**src/rtl/pulse_edge_array.sv**
```systemverilog
// pulse_edge_array: per-channel synchronise -> qualify -> edge detect ->
// stretch to a PULSE_LEN-cycle pulse, plus a sticky per-channel event flag.
//
// Optional feature: define PULSE_EDGE_DEBOUNCE_EN to insert a per-channel
// debounce counter (DEBOUNCE_CYCLES) between the synchroniser and the
// edge detector. Without it, DEBOUNCE_CYCLES is ignored.
//
// Ports:
//   clock       rising-edge clock
//   reset_n     asynchronous active-low reset
//   hold        [CHANNELS]    asynchronous level inputs
//   edge_mode   [2*CHANNELS]  per channel {fall_en, rise_en}; 00 = off
//   flag_clear  [CHANNELS]    synchronous clear of event_flag (set wins)
//   pulse       [CHANNELS]    registered stretched pulse
//   event_flag  [CHANNELS]    registered sticky event record
//   any_pulse                 registered OR of pulse
module pulse_edge_array #(
   parameter int unsigned CHANNELS        = 4,
   parameter int unsigned SYNC_STAGES     = 2,
   parameter int unsigned PULSE_LEN       = 1,
   parameter int unsigned DEBOUNCE_CYCLES = 4
) (
   input  logic                    clock,
   input  logic                    reset_n,
   input  logic [CHANNELS-1:0]     hold,
   input  logic [2*CHANNELS-1:0]   edge_mode,
   input  logic [CHANNELS-1:0]     flag_clear,
   output logic [CHANNELS-1:0]     pulse,
   output logic [CHANNELS-1:0]     event_flag,
   output logic                    any_pulse
);

   localparam int unsigned CNT_W = $clog2(PULSE_LEN + 1);

   logic [SYNC_STAGES-1:0] sync_q     [CHANNELS];
   logic [CNT_W-1:0]       cnt_q      [CHANNELS];
   logic [CNT_W-1:0]       cnt_nxt_c  [CHANNELS];
   logic [CHANNELS-1:0]    sync_out_c;
   logic [CHANNELS-1:0]    stable_q;
   logic [CHANNELS-1:0]    stable_nxt_c;
   logic [CHANNELS-1:0]    prev_q;
   logic [CHANNELS-1:0]    rise_c;
   logic [CHANNELS-1:0]    fall_c;
   logic [CHANNELS-1:0]    event_c;
   logic [CHANNELS-1:0]    pulse_nxt_c;

   // Last synchroniser stage per channel
   always_comb begin
      sync_out_c = '0;
      for (int i = 0; i < CHANNELS; i++) begin
         sync_out_c[i] = sync_q[i][SYNC_STAGES-1];
      end
   end

`ifdef PULSE_EDGE_DEBOUNCE_EN
   localparam int unsigned DB_W = $clog2(DEBOUNCE_CYCLES + 1);

   logic [DB_W-1:0] db_q     [CHANNELS];
   logic [DB_W-1:0] db_nxt_c [CHANNELS];

   // Accept a new level only after it has differed for DEBOUNCE_CYCLES cycles
   always_comb begin
      stable_nxt_c = stable_q;
      for (int i = 0; i < CHANNELS; i++) begin
         db_nxt_c[i] = '0;
         if (sync_out_c[i] != stable_q[i]) begin
            if (db_q[i] == DB_W'(DEBOUNCE_CYCLES - 1)) begin
               stable_nxt_c[i] = sync_out_c[i];
            end else begin
               db_nxt_c[i] = db_q[i] + DB_W'(1);
            end
         end
      end
   end

   // Debounce counters
   always_ff @(posedge clock or negedge reset_n) begin
      if (!reset_n) begin
         for (int i = 0; i < CHANNELS; i++) begin
            db_q[i] <= '0;
         end
      end else begin
         for (int i = 0; i < CHANNELS; i++) begin
            db_q[i] <= db_nxt_c[i];
         end
      end
   end
`else
   // No qualification: the synchronised level is taken directly
   always_comb begin
      stable_nxt_c = sync_out_c;
   end
`endif

   assign rise_c = stable_q & ~prev_q;
   assign fall_c = ~stable_q & prev_q;

   // Edge select, pulse counter reload/decrement and next pulse state
   always_comb begin
      event_c     = '0;
      pulse_nxt_c = '0;
      for (int i = 0; i < CHANNELS; i++) begin
         event_c[i] = (rise_c[i] & edge_mode[2*i]) | (fall_c[i] & edge_mode[2*i+1]);
         cnt_nxt_c[i] = cnt_q[i];
         if (event_c[i]) begin
            cnt_nxt_c[i] = CNT_W'(PULSE_LEN);
         end else if (cnt_q[i] != '0) begin
            cnt_nxt_c[i] = cnt_q[i] - CNT_W'(1);
         end
         pulse_nxt_c[i] = (cnt_nxt_c[i] != '0);
      end
   end

   // Main state: synchronisers, qualified/previous level, counters, outputs
   always_ff @(posedge clock or negedge reset_n) begin
      if (!reset_n) begin
         for (int i = 0; i < CHANNELS; i++) begin
            sync_q[i] <= '0;
            cnt_q[i]  <= '0;
         end
         stable_q   <= '0;
         prev_q     <= '0;
         pulse      <= '0;
         event_flag <= '0;
         any_pulse  <= 1'b0;
      end else begin
         for (int i = 0; i < CHANNELS; i++) begin
            sync_q[i] <= {sync_q[i][SYNC_STAGES-2:0], hold[i]};
            cnt_q[i]  <= cnt_nxt_c[i];
         end
         stable_q   <= stable_nxt_c;
         prev_q     <= stable_q;
         pulse      <= pulse_nxt_c;
         // Set has priority over a same-cycle clear
         event_flag <= (event_flag & ~flag_clear) | event_c;
         any_pulse  <= |pulse_nxt_c;
      end
   end

endmodule

```
**config.mk**
```make
export PLATFORM = asap7
export DESIGN_NAME = pulse_edge_array
export DESIGN_NICKNAME = d
export VERILOG_FILES = /design/src/rtl/pulse_edge_array.sv
export SDC_FILE = /design/constraint.sdc
export NUM_CORES = 1
export LEC_CHECK = 0
export BUFFER_PORTS_ARGS = -buffer_cell BUFx2_ASAP7_75t_R
export CAP_MARGIN = 25
export CORE_UTILIZATION = 46
export CORNER = TC
export DETAILED_ROUTE_END_ITERATION = 8
export GPL_TIMING_DRIVEN = 0
export MAX_ROUTING_LAYER = M5
export PLACE_DENSITY = 0.75
export REMOVE_ABC_BUFFERS = 1
export SYNTH_ARGS = -nofsm -noshare
export SYNTH_HDL_FRONTEND = slang
export SYNTH_SLANG_ARGS = --single-unit
```
**constraint.sdc**
```tcl
# times in ps, capacitances in fF
create_clock -name clock -period 162 [get_ports clock]
set_input_delay 8.1 -clock clock [delete_from_list [all_inputs] [get_ports clock]]
set_output_delay 8.1 -clock clock [all_outputs]
set_load 2 [all_outputs]
```
**Word-level counts from Yosys, hierarchy flattened**

Cells that the tools add are included.

- Register bits: 29
- Bits in latches: 0
- Memory bits (writable): 0
- ROM bits: 0
- Output and inout port bits: 9
- Logic and storage cells: 45
- Memories kept: 0

- Add/subtract/negate cells: 4
- $mul: 0
- Divide/modulo/power cells: 0
- $lt $le $gt $ge: 0
- Eq/ne operators: 0
- Shifts and indexed selects: 0
- Multiplexer cells: 8
- Bitwise operators: 19
- Reduce and logical (&&, ||, !) cells: 1

Operators by type and width:

| kind | number |
|---|---|
| 4-bit bitwise AND | 3 |
| 4-bit NOT | 3 |
| 1-bit bitwise AND | 8 |
| 1-bit 2-to-1 mux | 8 |
| 1-bit bitwise OR | 4 |
| 4-bit bitwise OR | 1 |
| 4-bit OR reduction | 1 |
| 1-bit subtractor, second input constant | 4 |

**Longest topological paths before layout**

Gate-level depths: netlist of run 1.

- Depth after elaboration: 6
- Mapped depth: 5

**Worst setup path before layout of run 1**

Ideal clock, no wire load.

- Path kind: reg-to-reg
- From: register stable_q[3]
- To: register any_pulse
- Library setup time: 8.4 ps
- Arrival time: 174.0 ps
- Required time: 153.6 ps
- Setup slack: -20.4 ps
- Stages on the path, launching flop included: 5
- Path buffers: 1
- Clock period less this slack: 182.4 ps
- Cell sequence: DFFASRHQNx1 > AND3x2 > OR2x2 > BUFx6f > OR4x2

RTL lines:

| item | line | text |
|---|---|---|
| start: declaration | 39 | `logic [CHANNELS-1:0] stable_q;` |
| start signal: assignment | 131 | `stable_q <= stable_nxt_c;` |
| end signal: assignment | 136 | `any_pulse <= \|pulse_nxt_c;` |
| end: declaration | 30 | `output logic any_pulse` |

**Worst setup path after layout of run 1**

- From: register stable_q[3]
- To: register any_pulse

- Word-level cells in the longest chain between the ends: 6
- Elaborated cells between the ends (all ways): 8
- Classes of those cells: 1 x mux; 6 x bitwise; 1 x reduce/logical

RTL lines:

| item | line | text |
|---|---|---|
| 4-bit NOT | 96 | `assign fall_c = ~stable_q & prev_q;` |
| 4-bit bitwise AND | 96 |  |
| 1-bit bitwise AND | 103 | `event_c[i] = (rise_c[i] & edge_mode[2*i]) \| (fall_c[i] & edge_mode[2*i+1]);` |
| 1-bit bitwise OR * | 103 |  |
| 1-bit 2-to-1 mux * | 105 | `if (event_c[i]) begin` |
| 4-bit OR reduction * | 136 |  |

Mark *: on every way between the ends. The rest lies on a longest branch, timed or not.

==> impl_metrics.ini, run 1 <==
[run_status]
run_status = finished, violations left
failed_checks = negative setup slack

[placement]
dpl-instance-area_um2 = 16.5
placement.setup.worst_slack_ps = -7.59
dp.final_hpwl_um = 133
gp_congestion = 0.511
port_buffers = 26

[route]
drcViolationCount = 0
dr.first_iter.drc_count = 19
vias_per_cell = 4.30
drt_wirelength_um = 213
routedWlPerCell_um = 1.02
ant_nets = 0
drt_pass1_iterations = 2
route.vias.total = 894

[sta]
fmax_ghz = 5.73
setup_viol_count_final = 4
finalClockSkew_ps = 4.72
rsz0062_at_grt = true
finalHoldWorstSlack_ps = 7.79
hold_viol = 0
rel_slew_slack_pct = 67.8
timing.final.crit_period_ps = 174
final.setup.worst_slack_ps = -12.5
final.period_utilization_pct = 108
final_max_slew_viol_count = 0
timing_worst_slew_pin_value_ps = 103

[yosys]
synth_top_area_share_pct = 73.0
post_synth_and_or_nand_nor_area_fraction_pct = 9.10
synthTopCellsByArea = DFFASRHQNx1_ASAP7_75t_R (73%), INVx1_ASAP7_75t_R (8.4%), AND3x1_ASAP7_75t_R (4.7%)
ys_async_sr_fraction_pct = 100
yosysWarningCount = 1
main_combinational_cell_family_by_area_after_synthesis = buffers and inverters
most_numerous_cell_types_in_the_synthesized_netlist = DFFASRHQNx1_ASAP7_75t_R (25), INVx1_ASAP7_75t_R (25), AND3x1_ASAP7_75t_R (7), AO21x1_ASAP7_75t_R (4), OR2x2_ASAP7_75t_R (4)
synthesized_area_fraction_occupied_by_xor_and_xnor_cells_pct = 0
synthesis.area_per_instance_um2 = 0.171
synth-adder-area-share_pct = 0
synth.yosys.seq_area_share_pct = 73.0
synth_cell_type_count = 12
ys_dominant_reg_cell = DFFASRHQNx1_ASAP7_75t_R
post_syn_instances = 76
synthesis.area_um2 = 13.0
flip_flop_and_latch_count_after_synthesis = 25
compound_cell_area_share_of_the_yosys_netlist_pct = 2.70
synth_area_leader_cell = DFFASRHQNx1_ASAP7_75t_R

[pwr]
static-leakage-power_nw = 12.3
power_density_nw_per_um2 = 14800
vdd_drop_max_v = 0.00852

[floorplan]
start_util_pct = 48.3
chipHeight_um = 7.31
row_count = 19
dieArea_um2 = 53.5
io-pin-count = 27
floorplan.die.width_um = 7.31
coreArea_um2 = 26.9

[worst_setup_path]
endpoint_kind = flip-flop
required_worst_endpoint_ps = 207
critPathMaxFanout = 3
timing.setup.critical_path_class = flip-flop to flip-flop
critPathLaunchType = flip-flop
critPathArrivalTime_ps = 220

[worst_hold_path]
holdCritPathClass = input port to flip-flop

[grt]
gr-usage-all-layers_pct = 6.83
via_count_of_the_first_global_routing_pass = 886
overflow = 0
grt_max_degree = 26
grt_pass1_wl_um = 343

[cts]
cts_sinks = 25
number_of_buffers_between_clock_root_and_the_deepest_sink = 2
clkSlewWorstSetupHoldPaths_ps = 40
ctsRootBufferMaster = BUFx2_ASAP7_75t_R
cts_tree = done
clock_tree.htree_level_count = 1
clkLatencyLatePin_ps = 49
cts_inserted_buffers = 3

[final_layout]
fin_util_pct = 75.0
syn2layout_area_growth_pct = 55.3
layout.nets = 189
layout-drive-gt1-share_pct = 49.4
finish.instance_area_um2 = 20.1
n_antenna_cell = 0
num-fill-cells = 128

[run]
maxCapViolCount = 0
-- report_power, final --
group	switching (mW)	internal (mW)
combinational	0.0280	0.0361
sequential	0.00499	0.153
clock	0.0512	0.0253
total	0.0842	0.214
-- cell type report --
class                      instances  area (um^2)  share of cell area [%]
tie                               25         1.09                    5.43
timing repair buffer              70         5.25                    26.0
inverter                          29         1.40                    6.95
sequential                        25         9.48                    47.0
clock buffer                       4        0.292                    1.45
multi-input combinational         17         1.53                    7.60
tap                               38         1.11                    5.50
-- logic make-up after synthesis --
| logic type | count (synthesis) |
|---|---|
| other | 1 |
| AO/OA/AOI/OAI | 4 |
| flip-flops | 25 |
| buffers and inverters | 33 |
| AND/OR/NAND/NOR | 13 |
-- path summary, 6_finish.rpt --
kind	start	slack, ps	end	cells past startpoint
max in group asynchronous	reset_n	120	pulse[0]$_DFF_PN0_	4
max reg2reg	stable_q[3]$_DFF_PN0_	-12	any_pulse$_DFF_PN0_	3
min reg2reg	sync_q[4]$_DFF_PN0_	45	stable_nxt_c[1]$_DFF_PN0_	1
max	stable_q[3]$_DFF_PN0_	-12	any_pulse$_DFF_PN0_	3
min	flag_clear[2]	8	event_flag[2]$_DFF_PN0_	5
min in group asynchronous	reset_n	14	sync_q[4]$_DFF_PN0_	4
-- critical path: stages (launching register included) --
cell and delay, ps:
DFFASRHQNx1_ASAP7_75t_R 80, AND3x2_ASAP7_75t_R 27, OR2x2_ASAP7_75t_R 25, OR4x2_ASAP7_75t_R 39
-- per-layer routing --
| metal | wire (um) | GRT usage, % |
|---|---|---|
| M2 | 66 | 8.41 |
| M3 | 113 | 12.4 |
| M4 | 21 | 2.03 |
| M5 | 11 | 2.49 |
| M6 | 0 | - |
| M7 | 0 | - |
-- repair_timing --
| action | CTS | global route |
|---|---|---|
| gates cloned | 0 | 0 |
| hold buffers | 31 | 4 |
| endpoints found under the setup margin | 3 | 9 |
| setup buffers | 2 | 7 |
| pin swaps | 4 | 7 |
| endpoints found under the hold margin | 37 | 4 |
| gates resized for setup | 0 | 1 |
-- through the flow --
step,power [mW],setup TNS (ps),cells
final,0.299,-19.6,208
after global routing,0.308,-34.1,208
after CTS,0.291,-9.65,197
after detailed placement,0.205,-7.59,160
after global placement,0.204,-7.45,160
after floorplan,0.186,-5.73,96
-- registers in the layout, summed over array words and instances (netlist names) --
register      count
event_flag        4
stable_q          4
sync_q            4
prev_q            4
pulse             3
stable_nxt_c      4
any_pulse         1
cnt_q             1
-- placed cells by master, fill, tap and decap left out --
| cell | synthesis | final |
|---|---|---|
| BUFx3_ASAP7_75t_R | 1 | 10 |
| OR4x2_ASAP7_75t_R | 1 | 1 |
| AND3x2_ASAP7_75t_R | 1 | 1 |
| AO21x1_ASAP7_75t_R | 4 | 4 |
| TIEHIx1_ASAP7_75t_R | 1 | 25 |
| DFFASRHQNx1_ASAP7_75t_R | 25 | 25 |
| BUFx2_ASAP7_75t_R | 0 | 64 |
| INVx3_ASAP7_75t_R | 3 | 3 |
| OR2x2_ASAP7_75t_R | 4 | 4 |
| AND3x1_ASAP7_75t_R | 7 | 7 |
| INVx1_ASAP7_75t_R | 25 | 25 |
| INVx4_ASAP7_75t_R | 1 | 1 |
Note: power is estimated with default switching activity, not from simulation.
==> run 2: changes to the inputs <==
ABC_AREA = 1   (was not set)
==> impl_metrics.ini, run 2 <==
[run_status]
run_status = finished, violations left
failed_checks = negative setup slack

[route]
drcViolationCount = 0
vias_per_cell = 4.37
dr.first_iter.drc_count = 27
route.vias.total = 892
drt-m2-wl_um = 65
routedWlPerCell_um = 1.03
drt_pass1_iterations = 2
route.m3.wl_um = 114
dr_wl_m4_um = 21
ant_nets = 0
drt_wirelength_um = 211

[pwr]
combinational_share_of_power_pct = 21.6
power.share.clock_pct = 24.8
switchingPower_uw = 88.5
static-leakage-power_nw = 11.8
p_sw_share_pct = 29.2
power_density_nw_per_um2 = 14900
power.sequential.fraction_pct = 53.6
vdd_drop_max_v = 0.00819
p_int_uw = 214

[worst_setup_path]
r2r_slack_ps = -13
crit_top_cell = NAND2x2_ASAP7_75t_R
critPathTopFamily = flip-flops
timing.setup.critical_path_class = flip-flop to flip-flop
critPathLaunchType = flip-flop
cp.buffers_inverters = 1
worst_path_max_delay_cell = DFFASRHQNx1_ASAP7_75t_R
critPathArrivalTime_ps = 206
critPathMaxFanout = 3
critical_path.max_stage_delay_ps = 81
endpoint_kind = flip-flop
timing.critical_path.cells = INVx4 -> NAND2x2 -> AOI21x1 -> NOR2x2 -> NAND2x2
required_worst_endpoint_ps = 194

[cts]
cts_sinks = 25
ctsRootBufferMaster = BUFx2_ASAP7_75t_R
clkSlewWorstSetupHoldPaths_ps = 39
clock_tree.htree_level_count = 1
cts_inserted_buffers = 3
clkLatencyLatePin_ps = 48
cts_tree = done
number_of_buffers_between_clock_root_and_the_deepest_sink = 2

[yosys]
synth_top_area_share_pct = 72.3
synthTopCellsByArea = DFFASRHQNx1_ASAP7_75t_R (72%), INVx1_ASAP7_75t_R (8.0%), AOI21x1_ASAP7_75t_R (7.1%)
synth_most_common_cell = DFFASRHQNx1_ASAP7_75t_R
ys_dominant_reg_cell = DFFASRHQNx1_ASAP7_75t_R
synthesis.area_um2 = 13.1
most_numerous_cell_types_in_the_synthesized_netlist = DFFASRHQNx1_ASAP7_75t_R (25), INVx1_ASAP7_75t_R (24), AOI21x1_ASAP7_75t_R (8), NOR2x2_ASAP7_75t_R (4), AO21x1_ASAP7_75t_R (3)
synthesized_area_fraction_occupied_by_xor_and_xnor_cells_pct = 0
compound_cell_area_share_of_the_yosys_netlist_pct = 9.90
flip_flop_and_latch_count_after_synthesis = 25
main_combinational_cell_family_by_area_after_synthesis = buffers and inverters
synth_cell_type_count = 12
ys_async_sr_fraction_pct = 100
yosysWarningCount = 1
synth_area_leader_cell = DFFASRHQNx1_ASAP7_75t_R
synthesis.area_per_instance_um2 = 0.180
post_syn_instances = 73
post_synth_and_or_nand_nor_area_fraction_pct = 7.34
synth.yosys.seq_area_share_pct = 72.3
synth-adder-area-share_pct = 0

[placement]
port_buffers = 26
placement.setup.worst_slack_ps = -4.61
dp.final_hpwl_um = 148
gp_congestion = 0.522

[grt]
overflow = 0
gr-usage-all-layers_pct = 7.25
grt_pass1_wl_um = 376
via_count_of_the_first_global_routing_pass = 951
grt_max_degree = 26

[sta]
finalHoldWorstSlack_ps = 3.01
final_max_slew_viol_count = 0
finalClockSkew_ps = 4.29
timing.final.crit_period_ps = 175
setup_viol_count_final = 2
rsz0062_at_grt = true
hold_viol = 0
final.period_utilization_pct = 108
rel_slew_slack_pct = 66.1
fmax_ghz = 5.73
final.setup.worst_slack_ps = -12.5
timing_worst_slew_pin_value_ps = 108

[run]
maxCapViolCount = 0

[final_layout]
num-fill-cells = 137
final_cell_mix = BUFx2_ASAP7_75t_R (66), DFFASRHQNx1_ASAP7_75t_R (25), TIEHIx1_ASAP7_75t_R (25)
layout.nets = 185
layout.cells.most_common = BUFx2_ASAP7_75t_R
n_antenna_cell = 0
syn2layout_area_growth_pct = 55.2
layout-drive-gt1-share_pct = 48.2

[floorplan]
floorplan.die.width_um = 7.34
coreArea_um2 = 27.1
start_util_pct = 48.3
dieArea_um2 = 53.8
row_count = 19
chipHeight_um = 7.34
io-pin-count = 27

[worst_hold_path]
holdCritPathClass = input port to flip-flop
-- run 2: cell families after synthesis --
logic type             after synthesis
AOI/OAI and AO/OA                   12
buffers and inverters               28
DFF                                 25
other                                1
and+or+nand+nor                      7
-- run 2: what timing repair did --
action                                  CTS  global route
resized for setup                         0             2
endpoints found under the setup margin    2             4
hold buffers                             37             1
hold endpoints to repair                 38             1
setup buffers                             0             1
-- run 2: power groups by stage --
stage	Clock (mW)	Sequential (mW)	Combinational, mW
after global placement	0	0.167	0.0468
after global routing	0.0810	0.163	0.0689
after CTS	0.0763	0.162	0.0628
after detailed placement	0	0.167	0.0476
final	0.0752	0.162	0.0653
after floorplan	0	0.167	0.0279
-- run 2: tightest hold or removal path, stage by stage --
cell and delay, ps:
BUFx2_ASAP7_75t_R 16, AOI21x1_ASAP7_75t_R 14, NOR2x2_ASAP7_75t_R 15, NOR2x2_ASAP7_75t_R 11, NAND2x2_ASAP7_75t_R 7
-- run 2: worst paths after layout --
check,from,end,cells after the start
setup / recovery,stable_q[3]$_DFF_PN0_,any_pulse$_DFF_PN0_,5
hold / removal,edge_mode[5],any_pulse$_DFF_PN0_,5
setup reg to reg,stable_q[3]$_DFF_PN0_,any_pulse$_DFF_PN0_,5
hold reg to reg,stable_nxt_c[1]$_DFF_PN0_,stable_q[1]$_DFF_PN0_,1
max in group asynchronous,reset_n,pulse[1]$_DFF_PN0_,4
min in group asynchronous,reset_n,prev_q[2]$_DFF_PN0_,4
-- run 2: cell type report --
class | instances | area [um^2] | share of cell area, %
Clock buffer | 4 | 0.292 | 1.43
Inverter | 28 | 1.33 | 6.52
Multi-Input combinational cell | 19 | 2.26 | 11.1
Sequential cell | 25 | 9.48 | 46.6
Tap cell | 38 | 1.11 | 5.45
Tie cell | 25 | 1.09 | 5.38
Timing Repair Buffer | 65 | 4.78 | 23.5
-- run 2: metrics by stage --
step / setup TNS (ps) / utilization (%) / total power, mW / cells / instance area [um^2]
3_5_place_dp: -4.61 / 63.2 / 0.215 / 161 / 17.2
3_3_place_gp: -1.95 / 63.2 / 0.214 / 161 / 17.2
5_1_grt: -31.3 / 74.9 / 0.313 / 204 / 20.3
4_1_cts: -12.4 / 74.2 / 0.301 / 202 / 20.1
2_1_floorplan: 0 / - / 0.195 / 97 / 14.2
6_report: -15.1 / 74.9 / 0.303 / 204 / 20.3
-- run 2: metal layers --
metal / share of wire [%] / GRT usage (%) / up-vias
M1: - / - / 362
M2: 31 / 9.74 / 471
M3: 54 / 12.9 / 45
M4: 10 / 2.09 / 14
M5: 4.3 / 2.22 / 0
M6: 0 / - / 0
M7: 0 / - / -
==> run 3: changes to the inputs <==
BUFFER_PORTS_ARGS = -buffer_cell BUFx3_ASAP7_75t_R   (was -buffer_cell BUFx2_ASAP7_75t_R)
PLACE_DENSITY = 0.71   (was 0.75)
==> impl_metrics.ini, run 3 (synthesized netlist as in run 2, its figures left out) <==
[cts]
ctsRootBufferMaster = BUFx2_ASAP7_75t_R
cts_tree = done
clock_tree.htree_level_count = 1
clkSlewWorstSetupHoldPaths_ps = 39
cts_sinks = 25
clkLatencyLatePin_ps = 48
number_of_buffers_between_clock_root_and_the_deepest_sink = 2
cts_inserted_buffers = 3

[floorplan]
dieArea_um2 = 53.8
chipHeight_um = 7.34
floorplan.die.width_um = 7.34
start_util_pct = 48.3
io-pin-count = 27
row_count = 19
coreArea_um2 = 27.1

[route]
route.vias.total = 918
route.m3.wl_um = 125
vias_per_cell = 4.41
dr.first_iter.drc_count = 14
drcViolationCount = 0
drt_pass1_iterations = 2
ant_nets = 0
dr_wl_m4_um = 20
drt_wirelength_um = 226
routed.top_layer = M5
routedWlPerCell_um = 1.09
drt-m2-wl_um = 60

[worst_setup_path]
required_worst_endpoint_ps = 194
critPathLaunchType = flip-flop
timing.setup.critical_path_class = flip-flop to flip-flop
critPathArrivalTime_ps = 205
critPathMaxFanout = 3
endpoint_kind = flip-flop

[sta]
final.period_utilization_pct = 107
timing_worst_slew_pin_value_ps = 109
final.setup.worst_slack_ps = -10.6
finalHoldWorstSlack_ps = 2.32
rel_slew_slack_pct = 66.1
hold_viol = 0
setup_viol_count_final = 3
timing.final.crit_period_ps = 173
rsz0062_at_grt = true
fmax_ghz = 5.79
finalClockSkew_ps = 4.26
final_max_slew_viol_count = 0

[final_layout]
syn2layout_area_growth_pct = 60.3
layout.nets = 189
layout-drive-gt1-share_pct = 49.4
finish.instance_area_um2 = 21.0
n_antenna_cell = 0
multi_input_area_um2 = 2.26
num-fill-cells = 124
layout.cells.most_common = BUFx2_ASAP7_75t_R
ff_latch_area_um2 = 9.48
final_cell_mix = BUFx2_ASAP7_75t_R (44), BUFx3_ASAP7_75t_R (29), DFFASRHQNx1_ASAP7_75t_R (25), TIEHIx1_ASAP7_75t_R (25), INVx1_ASAP7_75t_R (24)

[grt]
via_count_of_the_first_global_routing_pass = 946
grt_max_degree = 26
gr-usage-all-layers_pct = 7.43
grt_pass1_wl_um = 375
overflow = 0

[placement]
port_buffers = 26
gp_congestion = 0.500
dpl-instance-area_um2 = 17.5
dp.final_hpwl_um = 144

[worst_hold_path]
holdCritPathClass = input port to flip-flop

[pwr]
power_density_nw_per_um2 = 14700
vdd_drop_max_v = 0.00794
static-leakage-power_nw = 13.0

[run_status]
failed_checks = negative setup slack
run_status = finished, violations left

[run]
maxCapViolCount = 0
## run 3: power breakdown
| group | leakage, nW | internal (mW) | switching, mW | total [mW] |
|---|---|---|---|---|
| clock network | 0.273 | 0.0253 | 0.0508 | 0.0762 |
| registers | 4.51 | 0.157 | 0.00554 | 0.162 |
| logic | 8.17 | 0.0374 | 0.0336 | 0.0711 |
## run 3: worst paths after layout
check                                          start                         to  slack (ps)  depth (start not counted)
max                            stable_q[3]$_DFF_PN0_        any_pulse$_DFF_PN0_         -11                          5
min                                          hold[0]        sync_q[6]$_DFF_PN0_           2                          4
max reg2reg                    stable_q[3]$_DFF_PN0_        any_pulse$_DFF_PN0_         -11                          5
min reg2reg                stable_nxt_c[2]$_DFF_PN0_      stable_q[2]$_DFF_PN0_          44                          1
max in group asynchronous                    reset_n  stable_nxt_c[2]$_DFF_PN0_         119                          4
min in group asynchronous                    reset_n    event_flag[2]$_DFF_PN0_          12                          4
## run 3: area by class of cell
cell class	instances	share of cell area [%]
flip-flops and latches	25	45.1
repair buffers	69	26.0
multi-input cells	19	10.8
inverters	28	6.32
well taps	38	5.27
tie cells	25	5.20
clock buffers	4	1.39
## run 3: repair_timing
| item | CTS | global route |
|---|---|---|
| hold buffers | 39 | 2 |
| resized for setup | 0 | 1 |
| gates cloned | 0 | 0 |
| setup buffers | 1 | 1 |
| endpoints found under the setup margin | 2 | 4 |
| endpoints found under the hold margin | 38 | 2 |
## run 3: per-stage QoR
step | setup WS (ps) | TNS [ps] | total power, mW | instances | util (%)
6_report | -10.6 | -13.3 | 0.309 | 208 | 77.4
2_1_floorplan | 2.69 | 0 | 0.195 | 97 | -
3_5_place_dp | -4.53 | -4.53 | 0.220 | 161 | 64.6
5_1_grt | -16.5 | -27.0 | 0.319 | 208 | 77.4
4_1_cts | -11.1 | -16.0 | 0.309 | 205 | 76.5
3_3_place_gp | -2.48 | -2.48 | 0.219 | 161 | 64.6
## run 3: metal layers
layer  track usage (%)  vias to the layer above
M5                3.46                        0
M6                   -                        0
M1                   -                      370
M3                13.3                       49
M7                   -                        -
M2                8.50                      482
M4                2.42                       17
## run 3: critical path: stages (launching register included)
cell and delay (ps):
DFFASRHQNx1_ASAP7_75t_R 80, INVx4_ASAP7_75t_R 15, NAND2x2_ASAP7_75t_R 9, AOI21x1_ASAP7_75t_R 22
NOR2x2_ASAP7_75t_R 17, NAND2x2_ASAP7_75t_R 11
